[src/rtl/seq_det_prog.sv]
// seq_det_prog: runtime-programmable serial sequence detector.
// Matches a right-aligned pattern of 1..MAX_LEN bits on a qualified serial
// stream, with overlap/non-overlap selection, a registered one-cycle match
// pulse, an armed flag, a cfg_err pulse for rejected loads and a saturating
// match counter.
// Optional build macro SEQ_DET_MASK_EN adds a per-bit don't-care mask input
// (cfg_mask), latched together with the rest of the configuration.
module seq_det_prog #(
  parameter int unsigned        MAX_LEN     = 8,
  parameter int unsigned        CNT_W       = 16,
  parameter logic [MAX_LEN-1:0] DEF_PATTERN = 8'b0001_0110,
  parameter int unsigned        DEF_LEN     = 5,
  parameter bit                 DEF_OVERLAP = 1'b1,
  localparam int unsigned       LW          = $clog2(MAX_LEN + 1)
) (
  input  logic               clk,
  input  logic               rst,
  input  logic               in_valid,
  input  logic               in,
  input  logic               cfg_load,
  input  logic [MAX_LEN-1:0] cfg_pattern,
  input  logic [LW-1:0]      cfg_len,
  input  logic               cfg_overlap,
`ifdef SEQ_DET_MASK_EN
  input  logic [MAX_LEN-1:0] cfg_mask,
`endif
  input  logic               cnt_clr,
  output logic               match,
  output logic               armed,
  output logic               cfg_err,
  output logic [CNT_W-1:0]   match_count
);

  localparam logic [LW-1:0] MAX_LEN_L = LW'(MAX_LEN);

  logic [MAX_LEN-1:0] pat_q, pat_d;
  logic [MAX_LEN-1:0] hist_q, hist_d;
  logic [MAX_LEN-1:0] hist_sh;
  logic [MAX_LEN-1:0] len_mask;
  logic [MAX_LEN-1:0] cmp_mask;
  logic [LW-1:0]      len_q, len_d;
  logic [LW-1:0]      fill_q, fill_d;
  logic [LW-1:0]      fill_inc;
  logic               ovl_q, ovl_d;
  logic               match_q, armed_q, err_q;
  logic [CNT_W-1:0]   cnt_q, cnt_d;
  logic               cfg_ok, cfg_bad, hit;

`ifdef SEQ_DET_MASK_EN
  logic [MAX_LEN-1:0] cmask_q, cmask_d;
`endif

  // Thermometer mask selecting the low len_q history bits.
  always_comb begin
    len_mask = '0;
    for (int unsigned i = 0; i < MAX_LEN; i++) begin
      len_mask[i] = (LW'(i) < len_q);
    end
  end

`ifdef SEQ_DET_MASK_EN
  assign cmp_mask = len_mask & cmask_q;
`else
  assign cmp_mask = len_mask;
`endif

  // Next-state: config load, history shift, hit detection and counter.
  always_comb begin
    cfg_ok   = cfg_load && (cfg_len != '0) && (cfg_len <= MAX_LEN_L);
    cfg_bad  = cfg_load && !cfg_ok;
    hist_sh  = {hist_q[MAX_LEN-2:0], in};
    fill_inc = (fill_q >= MAX_LEN_L) ? fill_q : fill_q + LW'(1);
    // A valid load discards the incoming bit, so it can never complete a hit.
    hit      = !cfg_ok && in_valid && (fill_inc >= len_q) &&
               (((hist_sh ^ pat_q) & cmp_mask) == '0);

    pat_d  = pat_q;
    len_d  = len_q;
    ovl_d  = ovl_q;
    hist_d = hist_q;
    fill_d = fill_q;
`ifdef SEQ_DET_MASK_EN
    cmask_d = cmask_q;
`endif

    if (cfg_ok) begin
      pat_d  = cfg_pattern;
      len_d  = cfg_len;
      ovl_d  = cfg_overlap;
      hist_d = '0;
      fill_d = '0;
`ifdef SEQ_DET_MASK_EN
      cmask_d = cfg_mask;
`endif
    end else if (in_valid) begin
      hist_d = hist_sh;
      fill_d = (hit && !ovl_q) ? '0 : fill_inc;
    end

    if (cnt_clr) begin
      cnt_d = hit ? CNT_W'(1) : '0;
    end else if (hit && (cnt_q != '1)) begin
      cnt_d = cnt_q + CNT_W'(1);
    end else begin
      cnt_d = cnt_q;
    end
  end

  // State and registered outputs.
  always_ff @(posedge clk or posedge rst) begin
    if (rst) begin
      pat_q   <= DEF_PATTERN;
      len_q   <= LW'(DEF_LEN);
      ovl_q   <= DEF_OVERLAP;
      hist_q  <= '0;
      fill_q  <= '0;
      match_q <= 1'b0;
      armed_q <= 1'b0;
      err_q   <= 1'b0;
      cnt_q   <= '0;
`ifdef SEQ_DET_MASK_EN
      cmask_q <= '1;
`endif
    end else begin
      pat_q   <= pat_d;
      len_q   <= len_d;
      ovl_q   <= ovl_d;
      hist_q  <= hist_d;
      fill_q  <= fill_d;
      match_q <= hit;
      armed_q <= (fill_d >= len_d);
      err_q   <= cfg_bad;
      cnt_q   <= cnt_d;
`ifdef SEQ_DET_MASK_EN
      cmask_q <= cmask_d;
`endif
    end
  end

  assign match       = match_q;
  assign armed       = armed_q;
  assign cfg_err     = err_q;
  assign match_count = cnt_q;

endmodule

[config.mk]
export PLATFORM = asap7
export DESIGN_NAME = seq_det_prog
export DESIGN_NICKNAME = d
export VERILOG_FILES = /design/src/rtl/seq_det_prog.sv
export SDC_FILE = /design/constraint.sdc
export NUM_CORES = 1
export LEC_CHECK = 0
export ABC_AREA = 1
export BUFFER_PORTS_ARGS = -buffer_cell BUFx2_ASAP7_75t_R
export CORE_ASPECT_RATIO = 1.25
export CORE_MARGIN = 1
export CORE_UTILIZATION = 45
export CORNER = TC
export CTS_CLUSTER_DIAMETER = 30
export DETAILED_ROUTE_END_ITERATION = 6
export HOLD_SLACK_MARGIN = 2.0
export PLACE_DENSITY = 0.66
export SYNTH_ARGS = -nofsm -noshare
export SYNTH_HDL_FRONTEND = slang
export SYNTH_SLANG_ARGS = --single-unit
[constraint.sdc]
# times in ps, capacitances in fF
create_clock -name clk -period 630 [get_ports clk]
set_clock_uncertainty 5 [all_clocks]
set_input_delay 94.5 -clock clk [delete_from_list [all_inputs] [get_ports clk]]
set_output_delay 94.5 -clock clk [all_outputs]
set_load 1 [all_outputs]
; ---- Yosys cells after proc, flatten, opt, wreduce, memory -nomap -nowiden
; Index checks and enable logic that the tools add are counted.
[totals]
elab_cells = 50
output_inout_bits = 19
reg_bits = 43
[op_classes]
n_eq_ne = 1
bitwise_logic = 2
n_reduce_logical = 14
add_sub_neg = 2
n_mux = 10
order_cmp = 12
[op_table]
columns = operator, n
row1 = 16-bit 2-to-1 mux, 2
row2 = 4-bit 2-to-1 mux, 5
row3 = 16-bit by 1-bit adder with 16-bit output (second input constant), 1
row4 = 3-bit by 4-bit < comparator with 1-bit output (first input constant), 4
row5 = 16-bit != test (second input constant), 1
row6 = 7-bit 2-to-1 mux, 2
row7 = 8-bit AND, 1
row8 = 4-bit >= comparator, 2
row9 = 1-bit logical AND, 8
row10 = 8-bit zero test, 1
row11 = 1-bit by 4-bit < comparator with 1-bit output (first input constant), 2
row12 = 2-bit by 4-bit < comparator with 1-bit output (first input constant), 2
row13 = 8-bit bitwise XOR, 1
row14 = 4-bit by 1-bit adder with 4-bit output (second input constant), 1
row15 = 4-bit >= comparator (second input constant), 1
row16 = 4-bit <= comparator (second input constant), 1
row17 = 2-bit nonzero test, 2
row18 = 4-bit nonzero test, 1
row19 = 1-bit zero test, 2
row20 = 1-bit 2-to-1 mux, 1

; ---- Logic depth before layout (Yosys ltp)
; Gate-level depths: netlist (run 1).
[depth]
depth_word = 12
ltp_mapped = 14
mapped_depth_nobuf = 12

; ---- Worst setup path after synthesis (run 1)
; No wires, ideal clock.
[synth_path]
kind = input -> register
start = input cfg_len[3]
end = register cnt_q[0] (netlist: match_count[0])
required_time_ps = 602.0
path_slack_ps = 243.4
stages = 13
arrival_ps = 358.6
path_buffers = 1
setup_ps = 23.0
path_cell_list = INVx1 > AO21x1 > NAND2x1 > NOR2x2 > NOR2x2 > NAND2x1 > NOR2x1 > AND2x2 > INVx1 > AOI21x1 > BUFx6f > AOI21x1 > NAND2x2
[synth_via]
elab_chain_len = 9
word_cells_on_any_way = 12
cone_classes = order compare (1) / mux (2) / reduce/logical (9)
[synth_rtl]
columns = item, line
row1 = "start, declared", 22  ; input logic [LW-1:0] cfg_len,
row2 = branches (longest 2 deep; another with 4-bit <= comparator), -
row3 = 1-bit logical AND *, 69  ; cfg_ok = cfg_load && (cfg_len != '0) && (cfg_len <= MAX_LEN_L);
row4 = 1-bit zero test *, 74  ; hit = !cfg_ok && in_valid && (fill_inc >= len_q) &&
row5 = 1-bit logical AND * (3 in series), 74
row6 = net hit, 47  ; logic cfg_ok, cfg_bad, hit;
row7 = 1-bit 2-to-1 mux or 1-bit logical AND (tied branches), "101, 102"
row8 = 16-bit 2-to-1 mux or 2-bit nonzero test (tied branches), -
row9 = "end signal, assigned", 133  ; cnt_q <= cnt_d;
row10 = "end, declared", 46  ; logic [CNT_W-1:0] cnt_q, cnt_d;
; Mark *: on every way through the listed nets, which the timed path passes.
; A chain may end at the register's enable or synchronous reset.

; ---- Worst setup path after layout (run 1)
[layout_path]
start = register cnt_q[0] (netlist: match_count[0])
end = register cnt_q[9] (netlist: match_count[9])
[layout_via]
elab_chain_len = 3
word_cells_on_any_way = 6
cone_classes = add/sub (1) / eq/ne (1) / mux (2) / reduce/logical (2)
[layout_rtl]
columns = item, line
row1 = 16-bit by 1-bit adder with 16-bit output or 16-bit != test (tied branches), "103, 102"
row2 = 16-bit 2-to-1 mux or 1-bit logical AND (tied branches), 102  ; end else if (hit && (cnt_q != '1)) begin
row3 = 16-bit 2-to-1 mux or 2-bit nonzero test (tied branches), -
; Several ways; a longest one is shown, not always the timed one. The select of a mux whose other input is x is not followed.

==> impl_metrics.tcl, run 1 <==
set metrics [dict create \
    relSlewSlack_pct 19.1 \
    grt_overflow_total 0 \
    cts_resized 0 \
    asyncSetResetFlopFracSynth_pct 100 \
    std_cell_rows 40 \
    power.density_nw_per_um2 3340 \
    multiInputGateArea_um2 23.5 \
    status "complete, no violations" \
    number_of_port_buffers 37 \
    drt.antenna.violating_nets 0 \
    setup_repair_after_global_routing_missed_its_margin "false" \
    via_count 2662 \
    cts.sink_count 43 \
    timing.final.max_slew_violations 0 \
    n_fill_cell 535 \
    cp_cell_sequence "NOR2x2, NAND3x2, NOR3x2, NAND3x2, NOR3x2, NAND3x2, NOR2x2, NAND3x1, OAI21x1, NAND3x1, NAND2x2" \
    power.static_leakage_nw 33.5 \
    design.die.area_um2 140 \
    finalWirelength_um 705 \
    worstReg2RegStart "match_count[0]" \
    number_of_standard_cells_in_the_layout_taps_in_and_fillers_out 458 \
    placedCellCount 450 \
    critical_path_arrival_ps 500 \
    ys_dominant_reg_cell "DFFASRHQNx1_ASAP7_75t_R" \
    design_area_um2 50.1 \
    worst_ir_drop_vdd_uv 967 \
    diodes 0 \
    drt-wirelength-per-cell_um 1.54 \
    share_of_post_route_cells_with_drive_strength_above_1_pct 28.8 \
    initialDrtViolationCount 50 \
    wl_m4_um 49 \
    path_clk_slew_ps 25 \
    crit_required_ps 679 \
    grt_max_degree 44 \
    worst_path_largest_cell_delay_ps 88 \
    routabilityCongestion 0.529 \
    groute.usage.overall_pct 6.74 \
    post_cts.repair.setup_buffers 0 \
    firstDrtPassIters 5 \
    fin_tns_setup_ps 0 \
    maxCapViolations 0 \
    synth.avg_cell_area_um2 0.144 \
    ys_seq_elements 43 \
    place_hpwl_um 534 \
    clkLatencyLatePin_ps 58 \
    tritoncts "built" \
    design_power_total_uw 167 \
    fmax_mhz 2220 \
    path_delay_family "simple AND/OR/NAND/NOR gates" \
    timing.final.hold_violations 0 \
    synth_cell_types 32 \
    holdCritPathClass "in -> reg" \
    m3_wirelength_um 396 \
    coreArea_um2 94.5 \
    postSynthCellCount 302 \
    crit_path_start "match_count[0]" \
    report.final.setup_viol 0 \
    design.final.nets 396 \
    synth_seq_area_share_pct 37.5 \
    floorplan.initialDensity_pct 46.0 \
    fin_util_pct 53.0 \
    final_period_minus_worst_setup_slack_ps 451 \
    crit_slowest_cell "OAI21x1_ASAP7_75t_R" \
    tightestPinTransition_ps 259 \
    register_area_um2 16.3 \
    wirelength_m2_um 242 \
    yosysWarningCount 1 \
    fp.dieH_um 13.0 \
    clock-root-buffer "BUFx4_ASAP7_75t_R" \
    min-delay-start "cfg_overlap" \
    cts_buffers 5 \
    die_w_um 10.8 \
    layout-area-overhead-vs-synth_pct 15.3 \
    setup.worst_path.end_class "register" \
    criticalPathCategory "reg -> reg" \
    crit_fanout 15 \
    dpl_cell_area_um2 49.2 \
    grt_pass1_wl_mm 1.21 \
    post_drt_via_cell_ratio 5.81 \
    fin_crit_sh_pct 71.7 \
    worst_setup_path_start_kind "register" \
    first_global_vias 2749 \
    cts_buffer_depth 2 \
    crit_top_cell "NAND3x2_ASAP7_75t_R" \
    drc 0 \
    post_synth_instance_area_um2 43.4 \
    pin_count 38 \
    worstPathBufferInverterCount 0 \
    cts-htree-levels 2 \
    final_cell_mix "DFFASRHQNx1_ASAP7_75t_R (43), TIEHIx1_ASAP7_75t_R (43), INVx1_ASAP7_75t_R (42), BUFx2_ASAP7_75t_R (38), NOR2x1_ASAP7_75t_R (27)" \
    holdBufCountCts 0 \
]
## sequential cells by signal, summed over array words and instances, names as in the netlist
signal / count
match_count: 16
cfg_err: 1
fill_q: 4
pat_q: 8
len_q: 4
armed: 1
match: 1
ovl_q: 1
hist_q: 7
## stage by stage
stage               worst slack (ps)  hold slack, ps
floorplan                        243            54.0
detailed placement               135            55.6
finish                           179            48.9
CTS                              176            48.1
global route                     153            45.5
global placement                 142            57.1
## worst paths after layout
kind                              endpoint  slack (ps)  cells after the start
max                         match_count[9]         179                     11
min                                  ovl_q          49                      2
max reg2reg                 match_count[9]         179                     11
min reg2reg                      hist_q[6]          56                      1
max in group asynchronous         len_q[2]         458                      2
min in group asynchronous  match_count[11]          73                      2
## power by group
part	total, mW	switching (mW)	internal [mW]
logic	0.0502	0.0278	0.0223
clock network	0.0499	0.0266	0.0233
registers	0.0672	0.00619	0.0610
total	0.167	0.0606	0.107
## Yosys cell counts, types with 2 or more instances
cell                     number  area share [%]
XOR2x2_ASAP7_75t_R            4             1.5
AND2x2_ASAP7_75t_R           15             3.0
INVx1_ASAP7_75t_R            43             4.3
AOI21x1_ASAP7_75t_R           8             2.1
NAND3x2_ASAP7_75t_R           7             4.7
NAND2x1_ASAP7_75t_R          16             3.2
BUFx2_ASAP7_75t_R             8             1.3
NAND2x2_ASAP7_75t_R          10             3.4
DFFASRHQNx1_ASAP7_75t_R      43              38
AND3x1_ASAP7_75t_R           11             2.2
NOR2x1_ASAP7_75t_R           27             5.4
NOR3x2_ASAP7_75t_R            2             1.3
OAI22x1_ASAP7_75t_R           4             1.3
XNOR2x2_ASAP7_75t_R           6             2.2
NAND3x1_ASAP7_75t_R          16             5.9
INVx3_ASAP7_75t_R             3            0.50
AO22x1_ASAP7_75t_R            5             1.5
INVx2_ASAP7_75t_R             4            0.54
AO21x1_ASAP7_75t_R           26             5.2
OAI21x1_ASAP7_75t_R          20             5.4
AOI22x1_ASAP7_75t_R           2            0.67
NOR2x2_ASAP7_75t_R            4             1.3
OA21x2_ASAP7_75t_R            5             1.2
NOR3x1_ASAP7_75t_R            5             1.8
## cells by family (layout without fill, tap and decap cells)
kind of cell               count (synthesis)  count (layout)  synth area share (%)
AOI/OAI and AO/OA                         70              70                  17.5
DFF                                       43              43                  37.5
and+or+nand+nor                          114             114                  32.6
adders and majority gates                  1               1                 0.302
xor gates and xnor gates                  10              10                  3.69
other                                      1              43                 0.101
buffers and inverters                     63              97                  8.29
## final cells by class
| class | instances | share of cell area (%) |
|---|---|---|
| Clock buffer | 7 | 1.57 |
| Sequential cell | 43 | 32.5 |
| Multi-Input combinational cell | 195 | 46.9 |
| Inverter | 51 | 4.86 |
| Tap cell | 80 | 4.66 |
| Timing Repair Buffer | 38 | 5.56 |
| Tie cell | 43 | 3.75 |
| Clock inverter | 1 | 0.175 |
## metal layers
metal  share of wire [%]  track usage [%]
M7                     0                0
M6                     0                0
M5                   2.3             1.80
M4                   7.0             2.34
M3                    56             15.7
M2                    34             12.7
Note: power is estimated with default switching activity, not from simulation.
==> run 2, diff against run 1 <==
PLACE_DENSITY = 0.68   (was 0.66)
clock period = 390 ps   (was 630 ps; I/O delays follow)
==> run 2 against run 1 <==
  * Utilization is 1.3 points higher
  * Cell area increased by 2.4%
  * Flip-flop and latch count stayed put
  * Register-to-register slack got worse by 160 ps
  * Combinational power increased by 68%
  * Sequential power is 61% higher
  * Largest cell class unchanged
==> impl_metrics.tcl, run 2 (synthesis results as in run 1) <==
set metrics [dict create \
    design.die.area_um2 140 \
    clkLatencyLatePin_ps 58 \
    regToRegSetupSlack_ps 17 \
    critical_path_arrival_ps 424 \
    tritoncts "built" \
    grt_pass1_wl_mm 1.18 \
    path_delay_family "simple AND/OR/NAND/NOR gates" \
    floorplan.initialDensity_pct 46.0 \
    drt.antenna.violating_nets 0 \
    min-delay-start "cfg_pattern[2]" \
    n_fill_cell 540 \
    diodes 0 \
    setup_repair_after_global_routing_missed_its_margin "false" \
    cts_buffers 5 \
    coreArea_um2 94.5 \
    worstPathBufferInverterCount 2 \
    crit_required_ps 441 \
    share_of_post_route_cells_with_drive_strength_above_1_pct 31.6 \
    fmax_mhz 2680 \
    design_area_um2 51.3 \
    status "complete, no violations" \
    fin_util_pct 54.3 \
    std_cell_rows 40 \
    grt_max_degree 44 \
    cts-htree-levels 2 \
    clock-root-buffer "BUFx4_ASAP7_75t_R" \
    report.final.setup_viol 0 \
    number_of_port_buffers 37 \
    power.static_leakage_nw 35.9 \
    crit_fanout 7 \
    fin_tns_setup_ps 0 \
    final_cell_mix "DFFASRHQNx1_ASAP7_75t_R (43), TIEHIx1_ASAP7_75t_R (43), INVx1_ASAP7_75t_R (42), BUFx2_ASAP7_75t_R (37), NOR2x1_ASAP7_75t_R (27)" \
    worst_ir_drop_vdd_uv 1940 \
    cts_buffer_depth 2 \
    design.final.nets 411 \
    drt-wirelength-per-cell_um 1.46 \
    firstDrtPassIters 4 \
    design_power_total_uw 265 \
    initialDrtViolationCount 44 \
    fin_crit_sh_pct 95.7 \
    groute.usage.overall_pct 6.54 \
    place_hpwl_um 542 \
    worst_setup_path_start_kind "register" \
    ff2ff_path_depth 13 \
    tightestPinTransition_ps 198 \
    path_clk_slew_ps 27 \
    cp_cell_sequence "BUFx3, NOR2x2, NAND3x2, NOR3x2, NAND3x2, NOR3x2, NAND3x2, NOR2x2, NAND3x1, OAI21x1, BUFx4f, NAND3x1, NAND2x2" \
    timing.final.max_slew_violations 0 \
    die_w_um 10.8 \
    routabilityCongestion 0.541 \
    worstHoldEndpoint "pat_q[2]" \
    layout-area-overhead-vs-synth_pct 18.1 \
    pin_count 38 \
    timing.final.hold_violations 0 \
    crit_slowest_cell "DFFASRHQNx1_ASAP7_75t_R" \
    post_drt_via_cell_ratio 5.77 \
    number_of_flip_flops_under_the_largest_register_name 16 \
    worstReg2RegStart "match_count[0]" \
    crit_top_cell "NAND3x2_ASAP7_75t_R" \
    power.density_nw_per_um2 5160 \
    dpl_cell_area_um2 50.2 \
    relSlewSlack_pct 38.0 \
    via_count 2728 \
    holdBufCountCts 0 \
    maxCapViolations 0 \
    setup.worst_path.end_class "register" \
    crit-reg2reg-capture "match_count[2]" \
    cts.sink_count 43 \
    hold_depth 2 \
    criticalPathCategory "reg -> reg" \
    drc 0 \
    grt_overflow_total 0 \
    finalWirelength_um 689 \
    worst_path_largest_cell_delay_ps 70 \
    holdCritPathClass "in -> reg" \
    first_global_vias 2771 \
    final_period_minus_worst_setup_slack_ps 373 \
    fp.dieH_um 13.0 \
]
[run 2: cell count changes in the layout (fill, tap and decap cells not counted)]
cell                delta
BUFx3_ASAP7_75t_R     +14
INVx3_ASAP7_75t_R      +2
BUFx10_ASAP7_75t_R     -1
BUFx2_ASAP7_75t_R      -1
BUFx4f_ASAP7_75t_R     +1
[run 2: area by class of cell]
class	instances	area (um^2)	area share, %
Multi-Input combinational cell	195	23.5	45.8
Sequential cell	43	16.3	31.8
Timing Repair Buffer	53	4.13	8.04
Inverter	51	2.43	4.75
Tap cell	80	2.33	4.55
Tie cell	43	1.88	3.67
Clock buffer	5	0.510	0.995
Clock inverter	3	0.233	0.455
[run 2: timing repair]
item,4_1_cts,5_1_grt
endpoints found under the hold margin,0,0
setup endpoints to repair,0,15
gates resized for setup,0,1
setup buffers,0,4
[run 2: metrics by stage]
step / hold slack [ps] / std cells / setup slack (ps)
floorplan: 54.0 / 344 / 8.27
global placement: 56.2 / 461 / 10.7
detailed placement: 56.7 / 461 / 2.07
CTS: 10.5 / 469 / 0.640
global route: 8.74 / 473 / 0.172
finish: 11.7 / 473 / 16.7
[run 2: report_power, final]
group	switching [mW]	internal, mW	leakage (nW)
sequential	0.00900	0.0985	6.60
clock	0.0462	0.0267	0.853
combinational	0.0460	0.0381	28.5
total	0.101	0.163	35.9
[run 2: worst max path at each step]
stage                    from              to  slack, ps  cells past startpoint
6_report       match_count[0]  match_count[2]         17                     13
5_1_grt        match_count[0]  match_count[2]        0.2                     13
4_1_cts        match_count[0]  match_count[8]        0.6                     11
3_5_place_dp   match_count[0]  match_count[0]          2                     11
3_3_place_gp   match_count[0]  match_count[0]         11                     11
2_1_floorplan  match_count[0]  match_count[0]          8                     11
[run 2: layer usage]
layer  wire length, um  track usage (%)  vias to the layer above
M3                 370             14.4                       96
M7                   0                0                        -
M1                   -                -                     1096
M6                   0                0                        0
M2                 249             13.4                     1517
M5                  17             1.68                        0
M4                  52             2.28                       19
